### config.mk
export PLATFORM = ihp-sg13g2
export DESIGN_NAME = arbitro_somador_flat
export DESIGN_NICKNAME = d
export VERILOG_FILES = /design/src/rtl/arbitro_somador_if.sv /design/src/rtl/arbitro_somador.sv /design/src/flat_wrapper.sv
export SDC_FILE = /design/constraint.sdc
export NUM_CORES = 1
export LEC_CHECK = 0
export BUFFER_PORTS_ARGS = -buffer_cell sg13g2_buf_2
export CAP_MARGIN = 20
export CORE_MARGIN = 22
export CORE_UTILIZATION = 54
export CTS_CLUSTER_DIAMETER = 150
export DETAILED_ROUTE_END_ITERATION = 16
export GPL_TIMING_DRIVEN = 0
export PLACE_DENSITY_LB_ADDON = 0.05
export REMOVE_ABC_BUFFERS = 1
export SLEW_MARGIN = 5
export SYNTH_ARGS = -nofsm -noshare
export SYNTH_HDL_FRONTEND = slang
export SYNTH_SLANG_ARGS = --single-unit
### constraint.sdc
create_clock -name clk -period 1.6 [get_ports clk]
set_clock_uncertainty 0.1 [all_clocks]
set_input_delay 0.32 -clock clk [delete_from_list [all_inputs] [get_ports clk]]
set_output_delay 0.32 -clock clk [all_outputs]
set_load 0.02 [all_outputs]
### src/rtl/arbitro_somador_if.sv
// Bundle of requester, operand and response-channel signals for arbitro_somador.
// master = operand sources / sum consumer side, slave = the arbiter itself.
interface arbitro_somador_if #(parameter int WIDTH = 4);
  logic             req0;
  logic [WIDTH-1:0] op0;
  logic             req1;
  logic [WIDTH-1:0] op1;
  logic [WIDTH-1:0] acc_a;
  logic             gnt0;
  logic             gnt1;
  logic             resp_valid;
  logic             resp_ready;
  logic             resp_id;
  logic [WIDTH-1:0] resp_data;
  logic             resp_carry;
  logic             busy;

  modport master (
    output req0, op0, req1, op1, acc_a, resp_ready,
    input  gnt0, gnt1, resp_valid, resp_id, resp_data, resp_carry, busy
  );

  modport slave (
    input  req0, op0, req1, op1, acc_a, resp_ready,
    output gnt0, gnt1, resp_valid, resp_id, resp_data, resp_carry, busy
  );
endinterface

### src/rtl/arbitro_somador.sv
// Round-robin arbiter sharing one mux+adder between two requesters, with a
// valid/ready tagged response. Define SOMA_SATURADA_EN to saturate on carry.
module arbitro_somador #(
  parameter int WIDTH = 4
) (
  input  logic             clk,
  input  logic             rst_n,
  arbitro_somador_if.slave bus
);

  typedef enum logic [1:0] {
    IDLE = 2'b00,
    EXEC = 2'b01,
    RESP = 2'b10
  } state_t;

  state_t           state_r;
  logic             prio_r;
  logic             sel_r;
  logic [WIDTH-1:0] acc_r;
  logic [WIDTH-1:0] op0_r;
  logic [WIDTH-1:0] op1_r;
  logic             resp_valid_r;
  logic             resp_id_r;
  logic [WIDTH-1:0] resp_data_r;
  logic             resp_carry_r;
  logic             busy_r;

  logic             gnt0_s;
  logic             gnt1_s;
  logic [WIDTH-1:0] mux_s;
  logic [WIDTH:0]   sum_s;

  // Map the raw (WIDTH+1)-bit sum to the returned data word.
  function automatic logic [WIDTH-1:0] fold_sum(input logic [WIDTH:0] s);
`ifdef SOMA_SATURADA_EN
    if (s[WIDTH]) begin
      fold_sum = {WIDTH{1'b1}};
    end else begin
      fold_sum = s[WIDTH-1:0];
    end
`else
    fold_sum = s[WIDTH-1:0];
`endif
  endfunction

  // Grant decode: only in IDLE and out of reset; prio breaks ties.
  always_comb begin
    gnt0_s = 1'b0;
    gnt1_s = 1'b0;
    if (rst_n && (state_r == IDLE)) begin
      if (bus.req0 && bus.req1) begin
        if (prio_r) begin
          gnt1_s = 1'b1;
        end else begin
          gnt0_s = 1'b1;
        end
      end else begin
        gnt0_s = bus.req0;
        gnt1_s = bus.req1;
      end
    end else begin
      gnt0_s = 1'b0;
      gnt1_s = 1'b0;
    end
  end

  // Shared datapath: operand mux by captured select, then widened add.
  always_comb begin
    if (sel_r) begin
      mux_s = op1_r;
    end else begin
      mux_s = op0_r;
    end
    sum_s = {1'b0, acc_r} + {1'b0, mux_s};
  end

  // Sequencer FSM with all response outputs registered.
  always_ff @(posedge clk or negedge rst_n) begin
    if (!rst_n) begin
      state_r      <= IDLE;
      prio_r       <= 1'b0;
      sel_r        <= 1'b0;
      acc_r        <= {WIDTH{1'b0}};
      op0_r        <= {WIDTH{1'b0}};
      op1_r        <= {WIDTH{1'b0}};
      resp_valid_r <= 1'b0;
      resp_id_r    <= 1'b0;
      resp_data_r  <= {WIDTH{1'b0}};
      resp_carry_r <= 1'b0;
      busy_r       <= 1'b0;
    end else begin
      case (state_r)
        IDLE: begin
          if (gnt0_s || gnt1_s) begin
            acc_r   <= bus.acc_a;
            sel_r   <= gnt1_s;
            // Loser of this grant gets priority next time.
            prio_r  <= gnt0_s;
            if (gnt1_s) begin
              op1_r <= bus.op1;
            end else begin
              op0_r <= bus.op0;
            end
            state_r <= EXEC;
            busy_r  <= 1'b1;
          end else begin
            state_r <= IDLE;
            busy_r  <= 1'b0;
          end
        end
        EXEC: begin
          resp_data_r  <= fold_sum(sum_s);
          resp_carry_r <= sum_s[WIDTH];
          resp_id_r    <= sel_r;
          resp_valid_r <= 1'b1;
          state_r      <= RESP;
          busy_r       <= 1'b1;
        end
        RESP: begin
          if (resp_valid_r && bus.resp_ready) begin
            resp_valid_r <= 1'b0;
            state_r      <= IDLE;
            busy_r       <= 1'b0;
          end else begin
            state_r      <= RESP;
            busy_r       <= 1'b1;
          end
        end
        default: begin
          state_r      <= IDLE;
          resp_valid_r <= 1'b0;
          busy_r       <= 1'b0;
        end
      endcase
    end
  end

  assign bus.gnt0       = gnt0_s;
  assign bus.gnt1       = gnt1_s;
  assign bus.resp_valid = resp_valid_r;
  assign bus.resp_id    = resp_id_r;
  assign bus.resp_data  = resp_data_r;
  assign bus.resp_carry = resp_carry_r;
  assign bus.busy       = busy_r;

endmodule

### src/flat_wrapper.sv
// flat-port wrapper written by rule: the top's interface ports become plain ports
module arbitro_somador_flat 
#(
  parameter int WIDTH = 4
)
  (clk, rst_n, bus_req0, bus_op0, bus_req1, bus_op1, bus_acc_a, bus_resp_ready, bus_gnt0, bus_gnt1, bus_resp_valid, bus_resp_id, bus_resp_data, bus_resp_carry, bus_busy);
  arbitro_somador_if #(.WIDTH(WIDTH)) bus_i ();
  input  logic clk;
  input  logic rst_n;
  input wire logic [$bits(bus_i.req0)-1:0] bus_req0;
  input wire logic [$bits(bus_i.op0)-1:0] bus_op0;
  input wire logic [$bits(bus_i.req1)-1:0] bus_req1;
  input wire logic [$bits(bus_i.op1)-1:0] bus_op1;
  input wire logic [$bits(bus_i.acc_a)-1:0] bus_acc_a;
  input wire logic [$bits(bus_i.resp_ready)-1:0] bus_resp_ready;
  output wire logic [$bits(bus_i.gnt0)-1:0] bus_gnt0;
  output wire logic [$bits(bus_i.gnt1)-1:0] bus_gnt1;
  output wire logic [$bits(bus_i.resp_valid)-1:0] bus_resp_valid;
  output wire logic [$bits(bus_i.resp_id)-1:0] bus_resp_id;
  output wire logic [$bits(bus_i.resp_data)-1:0] bus_resp_data;
  output wire logic [$bits(bus_i.resp_carry)-1:0] bus_resp_carry;
  output wire logic [$bits(bus_i.busy)-1:0] bus_busy;
  assign bus_i.req0 = bus_req0;
  assign bus_i.op0 = bus_op0;
  assign bus_i.req1 = bus_req1;
  assign bus_i.op1 = bus_op1;
  assign bus_i.acc_a = bus_acc_a;
  assign bus_i.resp_ready = bus_resp_ready;
  assign bus_gnt0 = bus_i.gnt0;
  assign bus_gnt1 = bus_i.gnt1;
  assign bus_resp_valid = bus_i.resp_valid;
  assign bus_resp_id = bus_i.resp_id;
  assign bus_resp_data = bus_i.resp_data;
  assign bus_resp_carry = bus_i.resp_carry;
  assign bus_busy = bus_i.busy;
  arbitro_somador #(.WIDTH(WIDTH)) u_core (.clk(clk), .rst_n(rst_n), .bus(bus_i));
endmodule
==> results of run 1 <==
-- cells in the final DEF, fill, tap and decap left out --
master,netlist,routed
a221oi_1,1,1
buf_8,1,1
a21oi_1,3,3
a21o_1,3,2
buf_1,2,8
mux2_2,1,1
nand3_1,1,1
dfrbpq_1,24,24
xor2_1,2,2
mux2_1,14,14
a21oi_2,2,2
or2_1,1,1
nand3b_1,1,1
nand2b_1,6,6
nand2_1,11,11
xnor2_1,4,4
a22oi_1,2,2
nor2b_1,2,2
a21o_2,0,1
o21ai_1,13,13
buf_2,1,32
inv_1,7,7
nor3_1,2,2
and2_1,5,5
nor3_2,1,1
-- final cells by class --
| cell class | count | share of cell area (%) |
|---|---|---|
| timing repair buffer | 36 | 13.27 |
| clock buffer | 5 | 1.844 |
| multi-input combinational | 75 | 35.55 |
| sequential | 24 | 47.79 |
| inverter | 7 | 1.549 |
-- flip-flops by register name, summed over array words and instances (netlist names), 2 cells and up --
| signal | flops |
|---|---|
| u_core.acc_r | 4 |
| u_core.bus.resp_data | 4 |
| u_core.op0_r | 4 |
| u_core.op1_r | 4 |
| u_core.state_r | 2 |
-- what timing repair did --
action | in CTS | in global routing
endpoints found under the hold margin | 0 | 0
resized for setup | 4 | 0
setup buffers | 4 | 0
endpoints found under the setup margin | 4 | 0
-- cells by family after synthesis --
group / synth area share (%)
muxes: 12.84
xor gates and xnor gates: 4.082
AOI/OAI and AO/OA: 11.65
DFF: 55.10
buffers and inverters: 3.997
and+or+nand+nor: 12.33
-- worst paths after layout --
| check | to | cells after the start |
|---|---|---|
| worst max-delay path | bus_gnt0 | 8 |
| worst min-delay path | u_core.op1_r[0] | 3 |
| worst max register to register | u_core.bus.resp_data[3] | 8 |
| worst min register to register | u_core.bus.resp_data[0] | 2 |
| max in group asynchronous | u_core.acc_r[2] | 2 |
| min in group asynchronous | u_core.bus.resp_valid | 2 |
-- power by group --
| part | switching [mW] | total (mW) | internal, mW |
|---|---|---|---|
| clock | 0.113 | 0.175 | 0.0625 |
| sequential | 0.137 | 1.34 | 1.20 |
| combinational | 0.374 | 0.787 | 0.414 |
| total | 0.624 | 2.30 | 1.68 |
-- critical path: cells and delay by family --
family / cells / cell delay [ps]
AOI/OAI and AO/OA: 1 / 190
buffers and inverters: 5 / 360
and+or+nand+nor: 2 / 220
-- per-layer routing --
metal,vias up,GRT usage [%],part of all wire (%)
Metal4,0,0,3.9
Metal3,31,7.735,47
Metal2,394,11.61,49
Metal5,-,0,0
Metal1,468,-,-
==> results.py, run 1 <==
metrics = {
    "clocking": {
        "clk_pin_slew_ps": 60,
        "postCtsHoldBufs": 0,
        "clock-sinks": 24,
        "cts_made_buffers": 5,
        "clock_path_buffers": 2,
        "cts_tree": "done",
        "cts_max_level": 2,
        "clk_latency_ps": 200,
        "cts-root-buf": "buf_2",
    },
    "timing": {
        "period_needed_ps": 1506,
        "max-slew-margin-rel_pct": 84.22,
        "rsz0062_at_grt": "false",
        "finalCritPeriodShare_pct": 94.12,
        "slew_viol_final": 0,
        "fanout_violations": 0,
        "finalSetupViolCount": 0,
        "worst_slack_ps": 94.10,
        "setup_tns_ps": 0,
        "max_freq_mhz": 664.1,
        "hold_viol_final": 0,
        "tightestPinTransition_ps": 395.7,
        "whs_ps": 175.8,
    },
    "floorplan": {
        "ios": 27,
        "nWellTaps": 0,
        "die_h_um": 106.9,
        "die_area_um2": 11420,
        "die_x_um": 106.9,
        "core_um2": 3774,
        "start_util_pct": 56.54,
        "num_rows": 16,
    },
    "yosys": {
        "yosysMostFrequentCell": "dfrbpq_1",
        "synth_top_area_cell": "dfrbpq_1",
        "synth_common_cells": "dfrbpq_1 (24), mux2_1 (14), o21ai_1 (13), nand2_1 (11), inv_1 (7)",
        "synth_cell_types": 24,
        "netlist.area_leader.share_pct": 55.10,
        "syn_inst": 110,
        "synthTopCellsByArea": "dfrbpq_1 (55%), mux2_1 (12%), o21ai_1 (5.5%)",
        "ys_seq_area_share_pct": 55.10,
        "yosysWarnings": 1,
        "synth_ff_type": "dfrbpq_1",
        "synth_area_um2": 2134,
        "syn_area_per_cell_um2": 19.40,
        "synth_seq_cells": 24,
    },
    "detailed_routing": {
        "dr_total_vias": 893,
        "metal4WireLength_um": 141,
        "routed-wl-metal3_mm": 1.702,
        "ant_nets": 0,
        "metal2_length_mm": 1.765,
        "drc": 0,
        "drtIter0Drc": 34,
        "wirelength_mm": 3.609,
        "avgRoutedWirePerCell_um": 24.55,
        "first_pass_iters": 4,
        "vias_per_cell": 6.075,
    },
    "layout": {
        "diodes": 0,
        "fillerInstances": 195,
        "final_core_util_pct": 65.19,
        "layout-drive-gt1-share_pct": 25.85,
        "final_design_area_no_fill_um2": 2460,
        "multiInputGateArea_um2": 874.5,
        "regArea_um2": 1176,
        "instances_no_fill": 147,
        "syn_to_final_growth_pct": 15.31,
        "finalNetCount": 166,
    },
    "critical_path": {
        "timing.rr.start": "u_core.sel_r",
        "setup.worst_path.start_class": "input port",
        "worst_path_max_delay_cell": "a21o_2",
        "crit_type": "input port to primary output",
        "rrSetupSlack_ps": 240,
        "slowest_delay_ps": 190,
        "crit_required_ps": 1180,
        "critPathArrivalTime_ps": 1090,
        "crit_chain": "buf_2 -> buf_8 -> inv_1 -> nor3_2 -> nand2_1 -> a21o_2 -> inv_1 -> buf_2",
        "path_max_fanout": 8,
        "end_kind": "primary output",
        "crit_start": "rst_n",
    },
    "status": {
        "status": "complete, no violations",
    },
    "placed_design": {
        "dpl.hpwl_mm": 2.896,
        "place_ws_ps": -293.9,
        "dp_cells": 139,
        "place_area_um2": 2373,
        "place_congestion": 0.4973,
        "io_buffers": 26,
    },
    "hold_path": {
        "hp-start": "bus_op1[0]",
        "hold_class": "input port to register",
    },
    "job": {
        "max_cap_viol_count": 0,
    },
    "pwr": {
        "max-vdd-ir-drop_mv": 9.526,
        "p_leak_nw": 96.20,
        "powerDensity_nw_per_um2": 934.4,
        "finalPower_mw": 2.299,
    },
    "global_route": {
        "grt_pass1_vias": 901,
        "track_usage_pct": 4.710,
        "grt_first_pass_wirelength_mm": 5.558,
        "grt_overflow": 0,
        "grt_max_degree": 9,
        "antenna_found_initial": 0,
    },
}
Note: power is estimated with default switching activity, not from simulation.
==> inputs of run 2 (changes only) <==
--- a/config.mk
+++ b/config.mk
@@ -11,7 +11,6 @@
 export CORE_UTILIZATION = 54
 export CTS_CLUSTER_DIAMETER = 150
 export DETAILED_ROUTE_END_ITERATION = 16
-export GPL_TIMING_DRIVEN = 0
 export PLACE_DENSITY_LB_ADDON = 0.05
 export REMOVE_ABC_BUFFERS = 1
 export SLEW_MARGIN = 5
==> constraint.sdc (replaced) <==
create_clock -name clk -period 1.6 [get_ports clk]
set_clock_uncertainty 0.1 [all_clocks]
set_input_delay 0.24 -clock clk [delete_from_list [all_inputs] [get_ports clk]]
set_output_delay 0.24 -clock clk [all_outputs]
set_load 0.02 [all_outputs]
==> run 2 against run 1 <==
Net effect: non-clock buffer count shrank 2; routed wire length shrank 2.2%; first-iteration DRC count shrank 41%; flip-flop and latch count is the same; global-route usage is essentially flat; count of clock-buffer cells in the layout is the same; final area shrank 1.4%; critical path type is now register to primary output.
==> results.py, run 2 (synthesized netlist as in run 1, its figures left out) <==
metrics = {
    "critical_path": {
        "rrSetupSlack_ps": 260,
        "path_max_fanout": 6,
        "timing.rr.start": "u_core.sel_r",
        "r2r_end": "u_core.bus.resp_data[3]",
        "critPathArrivalTime_ps": 1050,
        "crit_required_ps": 1260,
        "end_kind": "primary output",
        "reg2regPathDepth": 7,
        "crit_type": "register to primary output",
        "setup.worst_path.start_class": "register",
    },
    "timing": {
        "rsz0062_at_grt": "false",
        "setup_tns_ps": 0,
        "finalCritPeriodShare_pct": 86.85,
        "max_freq_mhz": 719.6,
        "slew_viol_final": 0,
        "finalSetupViolCount": 0,
        "hold_viol_final": 0,
        "period_needed_ps": 1390,
        "max-slew-margin-rel_pct": 85.24,
        "whs_ps": 100.1,
        "fanout_violations": 0,
        "tightestPinTransition_ps": 370.2,
        "worst_slack_ps": 210.4,
    },
    "layout": {
        "diodes": 0,
        "layout-drive-gt1-share_pct": 24.14,
        "syn_to_final_growth_pct": 13.69,
        "finalNetCount": 164,
        "final_cell_mix": "buf_2 (31), dfrbpq_1 (24), mux2_1 (14)",
        "layout_commonest_cell": "buf_2",
    },
    "floorplan": {
        "die_h_um": 106.9,
        "num_rows": 16,
        "start_util_pct": 56.54,
        "die_x_um": 106.9,
        "nWellTaps": 0,
        "core_um2": 3774,
        "die_area_um2": 11420,
        "ios": 27,
    },
    "clocking": {
        "cts_resized": 0,
        "cts_setup_buffers": 0,
        "clock_path_buffers": 2,
        "clk_pin_slew_ps": 70,
        "cts_made_buffers": 5,
        "postCtsHoldBufs": 0,
        "clk_latency_ps": 200,
        "cts-root-buf": "buf_2",
        "clock-sinks": 24,
        "cts_tree": "done",
        "cts_max_level": 2,
    },
    "pwr": {
        "p_leak_nw": 95.65,
        "switching_share_pct": 27.42,
        "powerDensity_nw_per_um2": 942.8,
        "p_comb_share_pct": 33.5,
        "internal_power_mw": 1.660,
        "pwr-share-seq_pct": 58.7,
        "clkPwrFrac_pct": 7.8,
        "switching_power_uw": 627.1,
        "max-vdd-ir-drop_mv": 6.863,
    },
    "detailed_routing": {
        "ant_nets": 0,
        "avgRoutedWirePerCell_um": 24.34,
        "drc": 0,
        "dr_total_vias": 841,
        "first_pass_iters": 4,
        "wirelength_mm": 3.530,
        "vias_per_cell": 5.800,
        "drtIter0Drc": 20,
    },
    "status": {
        "status": "complete, no violations",
    },
    "placed_design": {
        "dpl.hpwl_mm": 2.892,
        "place_congestion": 0.5225,
        "place_ws_ps": 280.7,
        "io_buffers": 26,
    },
    "global_route": {
        "track_usage_pct": 4.681,
        "antenna_found_initial": 0,
        "grt_max_degree": 9,
        "grt_first_pass_wirelength_mm": 5.565,
        "grt_pass1_vias": 893,
        "grt_overflow": 0,
    },
    "hold_path": {
        "hold-path-endpoint": "u_core.acc_r[0]",
        "hold_path_depth": 3,
        "hp-start": "bus_acc_a[0]",
        "hold_class": "input port to register",
    },
    "job": {
        "max_cap_viol_count": 0,
    },
}
## run 2: worst max-delay path by stage
stage / startpoint / end
detailed placement: u_core.sel_r / u_core.bus.resp_data[3]
finish: u_core.state_r[0] / bus_gnt0
CTS: u_core.state_r[0] / bus_gnt0
global placement: u_core.sel_r / u_core.bus.resp_data[3]
floorplan: u_core.sel_r / u_core.bus.resp_data[3]
global route: u_core.state_r[0] / bus_gnt0
## run 2: layout make-up
type | instances | area, um2
flip-flops and latches | 24 | 1176
fillers | 203 | 1348
clock buffers | 5 | 45.36
inverters | 7 | 38.10
multi-input cells | 75 | 872.7
repair buffers | 34 | 293.9
## run 2: per-stage QoR
stage	power, mW	instance area (um2)	util [%]	cells
2_1_floorplan	1.894	2087	-	106
6_report	2.287	2426	64.28	145
4_1_cts	2.305	2426	64.28	145
3_3_place_gp	2.120	2380	63.08	140
3_5_place_dp	2.134	2380	63.08	140
5_1_grt	2.420	2426	64.28	145
## run 2: power by group through the flow
stage | combinational [mW] | clock [mW] | sequential, mW
after global routing | 0.845 | 0.204 | 1.37
after floorplan | 0.513 | 0 | 1.38
after detailed placement | 0.773 | 0 | 1.36
after global placement | 0.763 | 0 | 1.36
final | 0.767 | 0.178 | 1.34
after CTS | 0.775 | 0.184 | 1.35
## run 2: per-layer routing
layer	vias to the layer above	wire length [um]	track usage [%]	part of all wire, %
Metal1	464	-	-	-
Metal2	368	1820	11.84	52
Metal3	9	1685	7.474	48
Metal4	0	23	0	0.65
Metal5	-	0	0	0
## run 2: critical path: stages, from the launching register on
cell and delay [ps]:
dfrbpq_1 240, nor3_2 180, nand2_1 100, a21o_1 190
inv_1 50, buf_2 100
==> inputs of run 3 (changes only) <==
--- a/config.mk
+++ b/config.mk
@@ -6,9 +6,12 @@
 export NUM_CORES = 1
 export LEC_CHECK = 0
 export BUFFER_PORTS_ARGS = -buffer_cell sg13g2_buf_2
-export CAP_MARGIN = 20
+export CAP_MARGIN = 40
+export CELL_PAD_IN_SITES_DETAIL_PLACEMENT = 0
+export CELL_PAD_IN_SITES_GLOBAL_PLACEMENT = 1
+export CORE_ASPECT_RATIO = 0.9
 export CORE_MARGIN = 22
-export CORE_UTILIZATION = 54
+export CORE_UTILIZATION = 43
 export CTS_CLUSTER_DIAMETER = 150
 export DETAILED_ROUTE_END_ITERATION = 16
 export PLACE_DENSITY_LB_ADDON = 0.05
==> constraint.sdc (replaced) <==
create_clock -name clk -period 1.6 [get_ports clk]
set_clock_uncertainty 0.1 [all_clocks]
set_input_delay 0.08 -clock clk [delete_from_list [all_inputs] [get_ports clk]]
set_output_delay 0.08 -clock clk [all_outputs]
set_load 0.02 [all_outputs]
==> run 3 against run 2 <==
Net effect: critical path depth grew 3; count of clock-buffer cells in the layout is the same; die area grew 15%; non-clock buffer count grew 14; register-to-register slack gained 40 ps; routed wire length grew 2.7%; core utilization shrank 7.6 points; hold slack lost 80 ps; combinational power grew 2%; clock power grew 32%.
==> results.py, run 3 (synthesized netlist as in run 1, its figures left out) <==
metrics = {
    "status": {
        "status": "complete, no violations",
    },
    "global_route": {
        "track_usage_pct": 4.209,
        "antenna_found_initial": 0,
        "grt_pass1_vias": 916,
        "grt_overflow": 0,
        "grt_first_pass_wirelength_mm": 5.976,
        "grt_max_degree": 9,
    },
    "timing": {
        "finalSetupViolCount": 0,
        "max-slew-margin-rel_pct": 79.71,
        "setup_tns_ps": 0,
        "fanout_violations": 0,
        "rsz0062_at_grt": "false",
        "period_needed_ps": 1356,
        "worst_slack_ps": 244.0,
        "hold_viol_final": 0,
        "slew_viol_final": 0,
        "tightestPinTransition_ps": 508.8,
        "finalCritPeriodShare_pct": 84.75,
        "max_freq_mhz": 737.5,
    },
    "clocking": {
        "cts_tree": "done",
        "cts_max_level": 2,
        "clk_pin_slew_ps": 40,
        "cts_resized": 0,
        "cts_made_buffers": 5,
        "clk_latency_ps": 190,
        "clock-sinks": 24,
        "cts-root-buf": "buf_4",
        "clock_path_buffers": 2,
    },
    "critical_path": {
        "crit_required_ps": 1420,
        "critPathArrivalTime_ps": 1180,
        "setup.worst_path.start_class": "input port",
        "end_kind": "primary output",
        "crit_type": "input port to primary output",
        "path_max_fanout": 5,
    },
    "placed_design": {
        "place_ws_ps": 308.4,
        "io_buffers": 26,
        "dpl.hpwl_mm": 2.793,
        "place_congestion": 0.5038,
    },
    "floorplan": {
        "die_h_um": 110.8,
        "num_rows": 17,
        "nWellTaps": 0,
        "ios": 27,
        "start_util_pct": 44.92,
        "core_um2": 4750,
        "die_area_um2": 13110,
        "die_x_um": 118.3,
    },
    "pwr": {
        "finalPower_mw": 2.364,
        "p_leak_nw": 148.6,
        "p_comb_share_pct": 33.0,
        "max-vdd-ir-drop_mv": 6.222,
        "internal_power_mw": 1.737,
        "switching_share_pct": 26.51,
        "pwr-share-seq_pct": 57.0,
        "switching_power_uw": 626.8,
        "powerDensity_nw_per_um2": 878.6,
        "clkPwrFrac_pct": 9.9,
    },
    "detailed_routing": {
        "metal4WireLength_um": 10,
        "ant_nets": 0,
        "metal2_length_mm": 1.893,
        "routed-wl-metal3_mm": 1.720,
        "avgRoutedWirePerCell_um": 22.79,
        "dr_total_vias": 863,
        "drc": 0,
        "first_pass_iters": 4,
        "drtIter0Drc": 30,
        "wirelength_mm": 3.624,
        "vias_per_cell": 5.428,
    },
    "layout": {
        "layout-drive-gt1-share_pct": 22.01,
        "syn_to_final_growth_pct": 26.11,
        "fillerInstances": 254,
        "final_cell_mix": "buf_2 (26), dfrbpq_1 (24), dlygate4sd3_1 (15)",
        "diodes": 0,
        "regArea_um2": 1176,
        "multiInputGateArea_um2": 872.7,
        "layout_commonest_cell": "buf_2",
        "finalNetCount": 178,
        "final_core_util_pct": 56.65,
    },
    "hold_path": {
        "hold_class": "input port to register",
    },
    "job": {
        "max_cap_viol_count": 0,
    },
}
[run 3: path summary, 6_finish.rpt]
check	cells past startpoint	slack, ps	start	to
hold / removal	4	20	bus_req1	u_core.prio_r
hold reg to reg	2	180	u_core.bus.resp_data[0]	u_core.bus.resp_data[0]
setup / recovery	8	240	rst_n	bus_gnt1
setup reg to reg	7	300	u_core.sel_r	u_core.bus.resp_data[3]
min in group asynchronous	2	350	rst_n	u_core.op0_r[0]
max in group asynchronous	4	530	rst_n	u_core.prio_r
[run 3: through the flow]
stage	area (um2)	instances	hold slack [ps]
2_1_floorplan	2087	106	75.57
3_3_place_gp	2373	139	141.1
3_5_place_dp	2373	139	144.4
4_1_cts	2691	159	13.52
5_1_grt	2691	159	50.82
6_report	2691	159	19.99
[run 3: cell type report]
| class | instances | area share (%) |
|---|---|---|
| timing repair buffer | 48 | 19.76 |
| sequential | 24 | 43.70 |
| inverter | 7 | 1.416 |
| clock buffer | 5 | 2.697 |
| multi-input combinational | 75 | 32.43 |
[run 3: power groups by stage]
stage / registers (mW) / clock network [mW] / logic (mW)
finish: 1.35 / 0.235 / 0.781
global route: 1.38 / 0.266 / 0.859
CTS: 1.35 / 0.247 / 0.786
detailed placement: 1.36 / 0 / 0.763
global placement: 1.36 / 0 / 0.750
floorplan: 1.38 / 0 / 0.513
[run 3: repair_timing]
item	in CTS	in global routing
setup buffers	0	0
hold buffers	15	0
endpoints found under the hold margin	16	0
[run 3: critical path, stage by stage]
cell	delay [ps]
dlygate4sd3_1	340
buf_2	110
inv_1	50
nor3_2	130
nand3_1	100
buf_1	120
inv_1	110
buf_2	130
[run 3: per-layer routing]
metal	share of wire, %	track usage, %
Metal5	0	0
Metal2	52	10.01
Metal3	47	7.149
Metal4	0.28	0
